==> src/rtl/apb_pkg.sv <==
// Shared types and default widths for the APB master and its helpers.
package apb_pkg;

  localparam int unsigned DEF_ADDR_W  = 3;
  localparam int unsigned DEF_DATA_W  = 8;
  localparam int unsigned DEF_TIMEOUT = 15;

  typedef enum logic [1:0] {
    IDLE,
    SETUP,
    ACCESS,
    RESP
  } apb_mst_state_e;

endpackage

==> src/rtl/apb_wait_timer.sv <==
// Counts ACCESS cycles with pready low and flags the last cycle before abort.
module apb_wait_timer #(
  parameter int unsigned TIMEOUT = 15
) (
  input  logic i_clk,
  input  logic i_rst,
  input  logic i_clear,
  input  logic i_enable,
  output logic o_expired_c
);

  localparam int unsigned CNT_W = $clog2(TIMEOUT + 1);

  logic [CNT_W-1:0] r_cnt;

  // Wait counter: cleared per transfer, saturates at TIMEOUT so it never wraps
  always_ff @(posedge i_clk) begin
    if (i_rst) begin
      r_cnt <= '0;
    end else if (i_clear) begin
      r_cnt <= '0;
    end else if (i_enable && (r_cnt < CNT_W'(TIMEOUT))) begin
      r_cnt <= r_cnt + CNT_W'(1);
    end
  end

  // Current ACCESS cycle is the TIMEOUT-th one
  assign o_expired_c = (r_cnt == CNT_W'(TIMEOUT - 1));

endmodule

==> src/rtl/apb_master.sv <==
// Single-outstanding APB master: valid/ready command in, APB transfer, response out.
module apb_master
  import apb_pkg::*;
#(
  parameter int unsigned ADDR_W  = DEF_ADDR_W,
  parameter int unsigned DATA_W  = DEF_DATA_W,
  parameter int unsigned TIMEOUT = DEF_TIMEOUT
) (
  input  logic              pclk,
  input  logic              preset,
  input  logic              cmd_valid,
  output logic              cmd_ready,
  input  logic              cmd_write,
  input  logic [ADDR_W-1:0] cmd_addr,
  input  logic [DATA_W-1:0] cmd_wdata,
  output logic              rsp_valid,
  input  logic              rsp_ready,
  output logic [DATA_W-1:0] rsp_rdata,
  output logic              rsp_err,
  output logic              rsp_timeout,
  output logic              pselx,
  output logic              penable,
  output logic              pwrite,
  output logic [ADDR_W-1:0] paddr,
  output logic [DATA_W-1:0] pwdata,
  input  logic              pready,
  input  logic              pslverr,
  input  logic [DATA_W-1:0] prdata
);

  apb_mst_state_e r_state;
  apb_mst_state_e w_state_nxt;

  logic              w_accept;
  logic              w_timer_clear;
  logic              w_timer_en;
  logic              w_timer_expired;
  logic              w_rsp_load;
  logic [DATA_W-1:0] w_rsp_rdata_nxt;
  logic              w_rsp_err_nxt;
  logic              w_rsp_timeout_nxt;

  logic              r_cmd_ready;
  logic              r_pselx;
  logic              r_penable;
  logic              r_pwrite;
  logic [ADDR_W-1:0] r_paddr;
  logic [DATA_W-1:0] r_pwdata;
  logic              r_rsp_valid;
  logic [DATA_W-1:0] r_rsp_rdata;
  logic              r_rsp_err;
  logic              r_rsp_timeout;

  apb_wait_timer #(
    .TIMEOUT (TIMEOUT)
  ) u_wait_timer (
    .i_clk       (pclk),
    .i_rst       (preset),
    .i_clear     (w_timer_clear),
    .i_enable    (w_timer_en),
    .o_expired_c (w_timer_expired)
  );

  // State register
  always_ff @(posedge pclk) begin
    if (preset) begin
      r_state <= IDLE;
    end else begin
      r_state <= w_state_nxt;
    end
  end

  // Next-state and transfer-control decode
  always_comb begin
    w_state_nxt       = r_state;
    w_accept          = 1'b0;
    w_timer_clear     = 1'b0;
    w_timer_en        = 1'b0;
    w_rsp_load        = 1'b0;
    w_rsp_rdata_nxt   = '0;
    w_rsp_err_nxt     = 1'b0;
    w_rsp_timeout_nxt = 1'b0;
    case (r_state)
      IDLE: begin
        if (cmd_valid) begin
          w_accept    = 1'b1;
          w_state_nxt = SETUP;
        end
      end
      SETUP: begin
        w_timer_clear = 1'b1;
        w_state_nxt   = ACCESS;
      end
      ACCESS: begin
        if (pready) begin
          w_rsp_load      = 1'b1;
          w_rsp_rdata_nxt = r_pwrite ? '0 : prdata;
          w_rsp_err_nxt   = pslverr;
          w_state_nxt     = RESP;
        end else if (w_timer_expired) begin
          w_rsp_load        = 1'b1;
          w_rsp_err_nxt     = 1'b1;
          w_rsp_timeout_nxt = 1'b1;
          w_state_nxt       = RESP;
        end else begin
          w_timer_en = 1'b1;
        end
      end
      RESP: begin
        if (rsp_ready) begin
          w_state_nxt = IDLE;
        end
      end
      default: begin
        w_state_nxt = IDLE;
      end
    endcase
  end

  // Registered outputs decoded from the next state; bus/response fields load on events
  always_ff @(posedge pclk) begin
    if (preset) begin
      r_cmd_ready   <= 1'b1;
      r_pselx       <= 1'b0;
      r_penable     <= 1'b0;
      r_pwrite      <= 1'b0;
      r_paddr       <= '0;
      r_pwdata      <= '0;
      r_rsp_valid   <= 1'b0;
      r_rsp_rdata   <= '0;
      r_rsp_err     <= 1'b0;
      r_rsp_timeout <= 1'b0;
    end else begin
      r_cmd_ready <= (w_state_nxt == IDLE);
      r_pselx     <= (w_state_nxt == SETUP) || (w_state_nxt == ACCESS);
      r_penable   <= (w_state_nxt == ACCESS);
      r_rsp_valid <= (w_state_nxt == RESP);
      if (w_accept) begin
        r_pwrite <= cmd_write;
        r_paddr  <= cmd_addr;
        r_pwdata <= cmd_wdata;
      end
      if (w_rsp_load) begin
        r_rsp_rdata   <= w_rsp_rdata_nxt;
        r_rsp_err     <= w_rsp_err_nxt;
        r_rsp_timeout <= w_rsp_timeout_nxt;
      end
    end
  end

  assign cmd_ready   = r_cmd_ready;
  assign pselx       = r_pselx;
  assign penable     = r_penable;
  assign pwrite      = r_pwrite;
  assign paddr       = r_paddr;
  assign pwdata      = r_pwdata;
  assign rsp_valid   = r_rsp_valid;
  assign rsp_rdata   = r_rsp_rdata;
  assign rsp_err     = r_rsp_err;
  assign rsp_timeout = r_rsp_timeout;

endmodule

==> config.mk <==
export PLATFORM = asap7
export DESIGN_NAME = apb_master
export DESIGN_NICKNAME = d
export VERILOG_FILES = /design/src/rtl/apb_pkg.sv /design/src/rtl/apb_wait_timer.sv /design/src/rtl/apb_master.sv
export SDC_FILE = /design/constraint.sdc
export NUM_CORES = 1
export LEC_CHECK = 0
export CELL_PAD_IN_SITES_DETAIL_PLACEMENT = 2
export CELL_PAD_IN_SITES_GLOBAL_PLACEMENT = 2
export CORE_ASPECT_RATIO = 2
export CORE_MARGIN = 1
export CORE_UTILIZATION = 35
export CORNER = BC
export CTS_CLUSTER_SIZE = 25
export DETAILED_ROUTE_END_ITERATION = 16
export DONT_BUFFER_PORTS = 1
export PLACE_DENSITY_LB_ADDON = 0.1
export SLEW_MARGIN = 25
export SYNTH_ARGS = -nofsm -noshare
export SYNTH_HDL_FRONTEND = slang
export SYNTH_SLANG_ARGS = --single-unit
==> constraint.sdc <==
# times in ps, capacitances in fF
create_clock -name pclk -period 170 [get_ports pclk]
set_input_delay 34 -clock pclk [delete_from_list [all_inputs] [get_ports pclk]]
set_output_delay 34 -clock pclk [all_outputs]
set_load 1 [all_outputs]
* Yosys cells after proc, flatten, opt, wreduce, memory -nomap -nowiden
Cells that the tools add are included.
Word-level totals: bits in registers 32, bits in latches 0, memory bits (writable) 0, ROM bits 0, input bits 26, memories kept 0
Operators by class: add/subtract/negate cells 1, multipliers 0, divide/modulo/power cells 0, $lt $le $gt $ge 1, equality and inequality tests 7, shifts and indexed selects 0, mux-type cells 21, bitwise logic cells 0, reduce and logical (&&, ||, !) cells 5
Operators by type and width (count):
- two-way mux 8 bit | 3
- two-way mux 1 bit | 13
- == test 2 bit (second input constant) | 4
- two-way mux 2 bit | 4
- case mux 2 bit (4 select lines) | 1
- adder 4 x 1 -> 4 bit (second input constant) | 1
- == test 2 x 1 -> 1 bit (second input constant) | 2
- == test 4 bit (second input constant) | 1
- logical NOT 2 bit | 2
- < comparator 4 bit (second input constant) | 1
- OR reduction 2 bit | 1
- logical AND 1 bit | 1
- logical OR 1 bit | 1

* Depth between registers and ports, before layout
Gate-level depths: netlist (run 1).
word-level depth 6, depth in mapped cells 6, depth with buffers taken out 4

* By module
A second synthesis (run 1) with hierarchy kept.
Unflattened totals: cell total of the unflattened synthesis 174, area, all modules 22.672 um^2
Modules (own cells, without submodules):
- apb_master | instances 1, cells an instance 151, area each 19.814 um^2, seq. area each 8.165 um^2
- apb_wait_timer | instances 1, cells an instance 23, area each 2.858 um^2, seq. area each 1.166 um^2

* Worst setup path after synthesis (run 1)
Ideal clock, no wire load.
path kind flip-flop to flip-flop, from register u_wait_timer.r_cnt[1], to register u_wait_timer.r_cnt[1], data arrival time 143.3 ps, data required time 155.0 ps, path slack 11.7 ps, cell stages (with the launch flop) 5, period minus slack after synthesis 158.3 ps, cell sequence DFFHQNx1 NOR3x2 OR5x1 XOR2x2 AND2x2
Between the ends: longest elaborated chain between the ends 5, elaborated cells between the ends (all ways) 7
RTL lines:
- from (decl) | RTL line apb_wait_timer.sv:14 | logic [CNT_W-1:0] r_cnt;
- from (signal assigned) | RTL line apb_wait_timer.sv:23 | r_cnt <= r_cnt + CNT_W'(1);
- == test 4 bit | RTL line apb_wait_timer.sv:28 | assign o_expired_c = (r_cnt == CNT_W'(TIMEOUT - 1));
- two-way mux 1 bit | RTL line apb_master.sv:100 | end else if (w_timer_expired) begin
- two-way mux 1 bit | RTL line apb_master.sv:95 | if (pready) begin
- two-way mux 1 bit | RTL line apb_master.sv:83 | case (r_state)
- logical AND 1 bit | RTL line apb_wait_timer.sv:22 | end else if (i_enable && (r_cnt < CNT_W'(TIMEOUT))) begin
Parallel ways exist; a longest one is shown, timed or not. A chain may end at the register's enable or synchronous reset.

* Worst setup path in the final report (run 1)
from register r_state[0], to register r_rsp_err, in the netlist rsp_err
Between the ends: longest elaborated chain between the ends 2, elaborated cells between the ends (all ways) 3
RTL lines:
- from (decl) | RTL line apb_master.sv:31 | apb_mst_state_e r_state;
- from (signal assigned) | RTL line apb_master.sv:69 | r_state <= w_state_nxt;
- == test 2 bit (*) | RTL line apb_master.sv:83
- two-way mux 1 bit | RTL line apb_master.sv:83
- to (signal assigned) | RTL line apb_master.sv:145 | r_rsp_err <= w_rsp_err_nxt;
- to (decl) | RTL line apb_master.sv:51 | logic r_rsp_err;
Mark *: on every way between the ends. The rest lies on a longest branch, timed or not.

==> impl_metrics.toml, run 1 <==
[status]
status = "completed"

[cts]
cts.clk_slew.worst_paths_ps = 22
tritoncts = "done"
cts-root-buf = "BUFx2"
cts_setup_buffers = 0
cts.path.max_buffers = 2
cts_num_sinks = 32
insertion_delay_ps = 37
h-tree-depth = 2
numCtsBuffers = 5
ctsResizeCount = 0

[routing]
antenna_left = 0
drt-initial-drc-count = 25
drc_errors = 0
wl_m2_um = 124
viasPerCell = 5.47
wl_m3_um = 209
drt_wl_total_um = 417
firstDrtPassIters = 4
wl_m4_um = 46
vias = 1302
avgRoutedWirePerCell_um = 1.75

[setup_path]
start_kind = "flop"
reg2reg_slack_ps = 9
cp.arrival_ps = 191
worst-setup-path-type = "reg -> reg"
worstPathMaxFanout = 7
reg2reg_depth = 4
endpoint_kind = "flop"
path_cells = "AND4x2, BUFx3, OR3x1, OA211x2"
cp_slowest_cell = "DFFHQNx1"
required_ps = 200
r2r_start = "r_state[0]$_SDFF_PP0_"
worstReg2RegEnd = "rsp_err$_SDFFE_PP0P_"
max_stage_delay_ps = 58

[cells_and_area]
diodes = 0
nets = 186
syn_to_final_growth_pct = 13.2
final_area_um2 = 22.9
multiInputGateArea_um2 = 8.51
ff_latch_area_um2 = 9.33
nFillCells = 338
final_layout_size_suffix_gt1_frac = 0.431

[synthesis]
synth_nets = 180
yosys_warnings = 1
synth_area_per_cell_um2 = 0.132
yosys-top-cells-count = "32 x DFFHQNx1, 30 x INVx1, 22 x OA211x2, 12 x OR2x2, 9 x NOR2x1"
netlist_instances = 154
ys_seq_area_frac = 0.461
synth_most_common_cell = "DFFHQNx1"
yosysUniqueCellTypes = 27
synth_top_cell_by_area = "DFFHQNx1"
synth_top_area_frac = 0.461
syn-cell-area_um2 = 20.3
yosys-top-cells-area = "DFFHQNx1 46%, OA211x2 13%, INVx1 6.5%"
synthFlopType = "DFFHQNx1"
ys_ff_latch = 32
synth-async-reset-ratio = 0

[floorplanning]
fp.dieH_um = 12.8
fp-row-count = 39
die_w_um = 7.38
start_util = 0.360
core_um2 = 56.3
dieArea_um2 = 94.1
io_pins = 52

[global_routing]
grtUsageTotal = 0.0575
grt_pass1_wl_um = 657
gr-usage-m2 = 0.0922
m4_usage = 0.0309
grt_max_degree = 17
grt_pass1_vias = 1392
gr-usage-m3 = 0.121
grt_remaining_overflow = 0
grt.busiest_layer = "M3"

[timing]
maxSlewHeadroom = 0.796
finalCritPeriodShare = 0.947
max_freq_ghz = 6.21
finalMaxSlewViolations = 0
setup_viol = 0
clock_skew_ps = 4.02
worst_pin_slew_ps = 65.3
finalCriticalPeriod_ps = 161
rsz0062_at_grt = "false"
hold_viol = 0
tns_ps = 0

[power_and_ir_drop]
ir_drop_mv = 8.48
swShare = 0.248
leakagePower_nw = 13.8
seqPwrFrac = 0.551
internal-power_mw = 0.435
p_per_area_nw_per_um2 = 25200
clockPowerShare = 0.308
p_switching_mw = 0.143
p_comb_frac = 0.141

[worst_hold_path]
holdPathEnd = "rsp_valid$_SDFF_PP0_"
hold-path-cell-count = 2
worstHoldPathType = "in -> reg"
hp-start = "rsp_ready"

[placed_design]
port_buffers = 0
place_hpwl_um = 338
placed_area_um2 = 22.2
gp_congestion = 0.537

[run]
cap_violations = 0
[final cells by class]
cell class | instances | area share
well taps | 78 | 0.0992
flip-flops and latches | 32 | 0.407
multi-input cells | 81 | 0.372
inverters | 32 | 0.0630
clock buffers | 7 | 0.0293
repair buffers | 8 | 0.0299
[metal layers]
metal	vias to the layer above	part of all wire
M1	513	-
M2	678	0.30
M3	83	0.50
M4	28	0.11
M5	0	0.089
M6	0	0
M7	-	0
[power by group through the flow]
stage               combinational [mW]  clock, mW  sequential, mW
finish                          0.0817      0.178           0.318
global route                    0.0868      0.189           0.319
CTS                             0.0833      0.182           0.319
detailed placement              0.0819          0           0.330
global placement                0.0804          0           0.329
floorplan                       0.0806          0           0.327
[worst max path at each step]
stage                                                     to  slack (ps)  depth (start not counted)                               start
after floorplan           u_wait_timer.r_cnt[1]$_SDFFE_PP0P_          12                          4  u_wait_timer.r_cnt[1]$_SDFFE_PP0P_
after global placement                  rsp_err$_SDFFE_PP0P_           8                          5  u_wait_timer.r_cnt[3]$_SDFFE_PP0P_
after detailed placement                rsp_err$_SDFFE_PP0P_           5                          5  u_wait_timer.r_cnt[3]$_SDFFE_PP0P_
after CTS                               rsp_err$_SDFFE_PP0P_          10                          4               r_state[0]$_SDFF_PP0_
after global routing                    rsp_err$_SDFFE_PP0P_           6                          4               r_state[0]$_SDFF_PP0_
final                                   rsp_err$_SDFFE_PP0P_           9                          4               r_state[0]$_SDFF_PP0_
[through the flow]
step            util  cells  hold WS (ps)  total power [mW]  setup slack [ps]
3_3_place_gp   0.394    230          30.3             0.410              8.22
5_1_grt        0.407    238          1.09             0.596              5.93
4_1_cts        0.407    238          2.96             0.584              10.3
2_1_floorplan      -    154          42.0             0.407              11.7
6_report       0.407    238          2.61             0.578              8.98
3_5_place_dp   0.394    230          30.1             0.412              5.49
[kinds of logic (layout without fill, tap and decap cells)]
logic type | count (synthesis) | after routing | share of synthesized area
simple gates | 42 | 42 | 0.204
buf+inv | 41 | 47 | 0.119
compound gates | 38 | 38 | 0.208
flops | 32 | 32 | 0.461
xor+xnor | 1 | 1 | 0.00792
[registers in the layout, indices dropped and copies added (netlist names)]
name / flops
u_wait_timer.r_cnt: 4
rsp_timeout: 1
pselx: 1
penable: 1
rsp_valid: 1
r_state: 2
paddr: 3
pwrite: 1
rsp_err: 1
cmd_ready: 1
pwdata: 8
rsp_rdata: 8
[placed cells by master, fill, tap and decap left out, drive strengths merged]
cell,instances
AND2,3
AND3,6
AND4,1
AO21,11
AO32,1
AOI21,3
BUF,15
DFFHQN,32
INV,32
NAND2,2
NAND3,1
NOR2,10
NOR3,1
OA21,1
OA211,22
OR2,12
OR3,3
OR4,1
OR5,2
XOR2,1
[critical path: cells and delay by family, from the launching register on]
kind	cells	cell delay, ps
AOI/OAI and AO/OA	1	19
buffers and inverters	1	20
DFF	1	58
and+or+nand+nor	2	55
[what timing repair did]
item	in CTS	in global routing
endpoints found under the setup margin	0	0
hold endpoints to repair	3	0
hold buffers	1	0
Power figures use the tool's default switching activity.
==> inputs of run 2 (changes only) <==
--- a/config.mk
+++ b/config.mk
@@ -5,16 +5,14 @@
 export SDC_FILE = /design/constraint.sdc
 export NUM_CORES = 1
 export LEC_CHECK = 0
-export CELL_PAD_IN_SITES_DETAIL_PLACEMENT = 2
-export CELL_PAD_IN_SITES_GLOBAL_PLACEMENT = 2
 export CORE_ASPECT_RATIO = 2
 export CORE_MARGIN = 1
 export CORE_UTILIZATION = 35
 export CORNER = BC
-export CTS_CLUSTER_SIZE = 25
+export CTS_CLUSTER_SIZE = 40
 export DETAILED_ROUTE_END_ITERATION = 16
 export DONT_BUFFER_PORTS = 1
-export PLACE_DENSITY_LB_ADDON = 0.1
+export REMOVE_ABC_BUFFERS = 1
 export SLEW_MARGIN = 25
 export SYNTH_ARGS = -nofsm -noshare
 export SYNTH_HDL_FRONTEND = slang
==> impl_metrics.toml, run 2 (synthesized netlist as in run 1, its figures left out) <==
[status]
status = "completed"

[global_routing]
grt_max_degree = 14
grt_pass1_wl_um = 580
grt_remaining_overflow = 0
grtUsageTotal = 0.0490
grt_pass1_vias = 1286

[cts]
cts_num_sinks = 32
cts.clk_slew.worst_paths_ps = 21
insertion_delay_ps = 37
numCtsBuffers = 5
tritoncts = "done"
cts.path.max_buffers = 2
cts-root-buf = "BUFx2"
ctsResizeCount = 0
h-tree-depth = 2

[routing]
vias = 1246
avgRoutedWirePerCell_um = 1.54
drt-initial-drc-count = 46
wl_m2_um = 118
viasPerCell = 5.26
antenna_left = 0
wl_m3_um = 163
drc_errors = 0
drt_wl_total_um = 364
wl_m4_um = 64
firstDrtPassIters = 3

[power_and_ir_drop]
ir_drop_mv = 8.46
p_per_area_nw_per_um2 = 24700
leakagePower_nw = 13.4
fin_total_pwr_mw = 0.560

[timing]
clock_skew_ps = 2.66
hold_viol = 0
maxSlewHeadroom = 0.803
max_freq_ghz = 6.20
rsz0062_at_grt = "false"
setup_viol = 0
worst_pin_slew_ps = 62.9
finalMaxSlewViolations = 0
finalCriticalPeriod_ps = 161
tns_ps = 0
finalCritPeriodShare = 0.948

[cells_and_area]
layout_common_cells = "32 x DFFHQNx1, 30 x INVx1, 22 x OA211x2, 12 x OR2x2, 9 x NOR2x1"
final_area_um2 = 22.7
syn_to_final_growth_pct = 12.1
final_layout_size_suffix_gt1_frac = 0.428
nFillCells = 310
final_common_cell = "DFFHQNx1"
diodes = 0
nets = 184

[placed_design]
gp_congestion = 0.534
place_hpwl_um = 295
placed_area_um2 = 22.0
port_buffers = 0

[setup_path]
start_kind = "flop"
worstPathMaxFanout = 13
endpoint_kind = "flop"
max_stage_delay_ps = 52
worst-setup-path-type = "reg -> reg"
cp.arrival_ps = 197
required_ps = 206
path_cells = "NOR3x2, AND4x2, NOR2x2, AO32x1"
cp_slowest_cell = "DFFHQNx1"

[floorplanning]
dieArea_um2 = 94.1
die_w_um = 7.38
fp.dieH_um = 12.8
io_pins = 52
fp-row-count = 39
core_um2 = 56.3
start_util = 0.360

[run]
cap_violations = 0

[worst_hold_path]
worstHoldPathType = "in -> reg"
## run 2: changes by cell type in the layout (fill, tap and decap cells not counted)
cell	change
BUFx12	-1
BUFx2	+1
BUFx3	-2
BUFx4f	+1
## run 2: area by class of cell
type                    instances  area (um2)  share of cell area
repair buffers                  6       0.510              0.0225
flip-flops and latches         32        9.33               0.411
inverters                      32        1.44              0.0636
clock buffers                   8       0.627              0.0276
well taps                      78        2.27               0.100
multi-input cells              81        8.51               0.375
## run 2: repair_timing
action,in CTS,in global routing
endpoints found under the hold margin,3,0
hold buffers,1,0
setup buffers,0,0
## run 2: path summary, 6_finish.rpt
check / startpoint / endpoint / slack [ps] / cells past startpoint
setup / recovery: u_wait_timer.r_cnt[2]$_SDFFE_PP0P_ / pselx$_SDFF_PP0_ / 9 / 4
hold reg to reg: u_wait_timer.r_cnt[3]$_SDFFE_PP0P_ / u_wait_timer.r_cnt[3]$_SDFFE_PP0P_ / 44 / 1
setup reg to reg: u_wait_timer.r_cnt[2]$_SDFFE_PP0P_ / pselx$_SDFF_PP0_ / 9 / 4
hold / removal: rsp_ready / rsp_valid$_SDFF_PP0_ / 4 / 2
## run 2: power breakdown
part / leakage, nW / total (mW) / switching, mW / internal, mW
Clock: 0.391 / 0.161 / 0.0928 / 0.0686
Combinational: 7.83 / 0.0811 / 0.0422 / 0.0389
Sequential: 5.19 / 0.318 / 0.00859 / 0.309
## run 2: through the flow
step	cells	hold slack, ps	setup slack, ps	util
finish	237	4.06	8.76	0.403
global route	237	1.15	3.38	0.403
floorplan	145	28.7	5.91	-
detailed placement	228	30.3	5.31	0.391
global placement	228	30.4	8.04	0.391
CTS	237	2.83	9.96	0.403
## run 2: metal layers
| layer | share of wire | vias up | GRT usage |
|---|---|---|---|
| M1 | - | 510 | - |
| M2 | 0.32 | 627 | 0.0879 |
| M3 | 0.45 | 88 | 0.0925 |
| M4 | 0.18 | 21 | 0.0416 |
| M5 | 0.047 | 0 | 0.0214 |
| M6 | 0 | 0 | 0 |
| M7 | 0 | - | 0 |
## run 2: worst max-delay path: cells and delay by family (launching register included)
kind	cells	cell delay (ps)
AOI/OAI and AO/OA	1	25
DFF	1	52
and+or+nand+nor	3	80
==> inputs of run 3 (changes only) <==
--- a/config.mk
+++ b/config.mk
@@ -16,4 +16,6 @@
 export SLEW_MARGIN = 25
 export SYNTH_ARGS = -nofsm -noshare
 export SYNTH_HDL_FRONTEND = slang
+export SYNTH_HIERARCHICAL = 1
+export SYNTH_MINIMUM_KEEP_SIZE = 0
 export SYNTH_SLANG_ARGS = --single-unit
==> impl_metrics.toml, run 3 <==
[status]
status = "finished, violations left"
violations = "negative setup slack"

[synthesis]
yosys_warnings = 33
synth-async-reset-ratio = 0
syn-cell-area_um2 = 22.7
yosys-top-cells-area = "DFFHQNx1 41%, OA211x2 8.7%, OA31x2 7.7%"
synth_most_common_cell = "INVx1"
yosys-top-cells-count = "34 x INVx1, 32 x DFFHQNx1, 17 x OA211x2, 13 x NAND2x1, 12 x NOR2x1"
netlist_instances = 174
synth_top_cell_by_area = "DFFHQNx1"
synth_top_area_frac = 0.412
yosysUniqueCellTypes = 26
synth_area_per_cell_um2 = 0.130
ys_ff_latch = 32
synthFlopType = "DFFHQNx1"
ys_seq_area_frac = 0.412

[timing]
hold_viol = 0
tns_ps = -0.616
setup_slack_ps = -0.616
setup_viol = 1
finalCritPeriodShare = 1.00
max_freq_ghz = 5.86
hold_ws_ps = 1.90
worst_pin_slew_ps = 63.2
maxSlewHeadroom = 0.803
rsz0062_at_grt = "true"
clock_skew_ps = 2.11
finalCriticalPeriod_ps = 171
finalMaxSlewViolations = 0

[cts]
h-tree-depth = 2
tritoncts = "done"
cts_num_sinks = 32
numCtsBuffers = 5
cts.path.max_buffers = 2
cts.clk_slew.worst_paths_ps = 15
insertion_delay_ps = 41
cts-root-buf = "BUFx4"

[power_and_ir_drop]
leakagePower_nw = 16.8
ir_drop_mv = 13.2
p_per_area_nw_per_um2 = 25000

[cells_and_area]
multiInputGateArea_um2 = 10.6
final_cells = 286
final_layout_size_suffix_gt1_frac = 0.407
final_common_cell = "INVx1"
syn_to_final_growth_pct = 23.2
nets = 229
nFillCells = 331
layout_common_cells = "34 x INVx1, 32 x DFFHQNx1, 18 x BUFx2, 17 x OA211x2, 14 x BUFx3"
diodes = 0
ff_latch_area_um2 = 9.33

[floorplanning]
io_pins = 52
core_um2 = 62.2
fp-row-count = 41
dieArea_um2 = 103
die_w_um = 7.69
fp.dieH_um = 13.4
start_util = 0.365

[setup_path]
crit_family = "simple AND/OR/NAND/NOR gates"
cp_slowest_cell = "DFFHQNx1"
max_stage_delay_ps = 43
worstPathMaxFanout = 3
worstPathBufferInverterCount = 1
path_cells = "NOR3x1, AND2x2, NOR2x2, AND3x4, INVx2, OR5x1, OA211x2"
cp.arrival_ps = 212
worst-setup-path-type = "reg -> reg"
start_kind = "flop"
required_ps = 211
endpoint_kind = "flop"

[run]
cap_violations = 0

[routing]
vias = 1519
drc_errors = 0
antenna_left = 0
avgRoutedWirePerCell_um = 1.63
drt-initial-drc-count = 32
viasPerCell = 5.31
drt_wl_total_um = 465
firstDrtPassIters = 3

[placed_design]
place_inst = 258
place_hpwl_um = 344
port_buffers = 0
gp_congestion = 0.489

[global_routing]
grtUsageTotal = 0.0584
grt_pass1_vias = 1535
grt_remaining_overflow = 0
grt_pass1_wl_um = 734
grt_max_degree = 26

[worst_hold_path]
worstHoldPathType = "in -> reg"
==> run 3: changes by cell type in the layout (fill, tap and decap cells not counted), moves of 5 or more <==
cell,previous run,this run
AND4x1,0,8
AO21x1,3,11
AO21x2,8,0
BUFx2,8,18
BUFx3,5,14
BUFx4,0,5
NAND2x1,2,13
OA211x2,22,17
OA31x2,0,8
OR2x2,12,0
==> run 3: final timing paths <==
| kind | start | slack, ps | to | depth (start not counted) |
|---|---|---|---|---|
| worst min-delay path | rsp_ready | 2 | r_state[1]$_SDFF_PP0_ | 2 |
| worst max register to register | u_wait_timer/r_cnt[2]$_SDFFE_PP0P_ | -0.6 | u_wait_timer/r_cnt[2]$_SDFFE_PP0P_ | 7 |
| worst max-delay path | u_wait_timer/r_cnt[2]$_SDFFE_PP0P_ | -0.6 | u_wait_timer/r_cnt[2]$_SDFFE_PP0P_ | 7 |
| worst min register to register | rsp_timeout$_SDFFE_PP0P_ | 40 | rsp_timeout$_SDFFE_PP0P_ | 1 |
==> run 3: timing repair <==
action | CTS | global route
gates cloned | 0 | 0
pin swaps | 4 | 2
hold buffers | 13 | 5
endpoints found under the setup margin | 2 | 4
hold endpoints to repair | 12 | 4
resized for setup | 0 | 3
setup buffers | 2 | 0
==> run 3: area by class of cell <==
type                       count  share of cell area
timing repair buffer          34               0.101
tap                           82              0.0856
clock buffer                   8              0.0392
inverter                      37              0.0595
sequential                    32               0.334
multi-input combinational     93               0.380
==> run 3: power by group <==
group	switching [mW]	internal (mW)	total, mW	leakage (nW)
clock	0.101	0.163	0.264	0.924
combinational	0.0567	0.0537	0.110	10.6
sequential	0.0144	0.310	0.324	5.19
total	0.172	0.526	0.698	16.8
==> run 3: kinds of logic (layout without fill, tap and decap cells) <==
family / after synthesis / in the layout / share of synthesized area
AO/OA/AOI/OAI: 42 / 42 / 0.239
buffers and inverters: 49 / 79 / 0.125
flip-flops: 32 / 32 / 0.412
AND/OR/NAND/NOR: 51 / 51 / 0.224
==> run 3: metal layers <==
layer  GRT usage  routed length (um)
M7             0                   0
M6             0                   0
M5        0.0461                  41
M4        0.0304                  41
M3         0.113                 233
M2        0.0985                 149
==> run 3: through the flow <==
step / setup WS [ps] / instance area (um2) / total power, mW / util
3_5_place_dp: -11.6 / 25.2 / 0.433 / 0.405
6_report: -0.616 / 27.9 / 0.698 / 0.449
5_1_grt: -3.02 / 27.9 / 0.721 / 0.449
2_1_floorplan: -40.1 / 21.5 / 0.413 / -
3_3_place_gp: -9.36 / 25.2 / 0.433 / 0.405
4_1_cts: -4.53 / 27.4 / 0.701 / 0.440
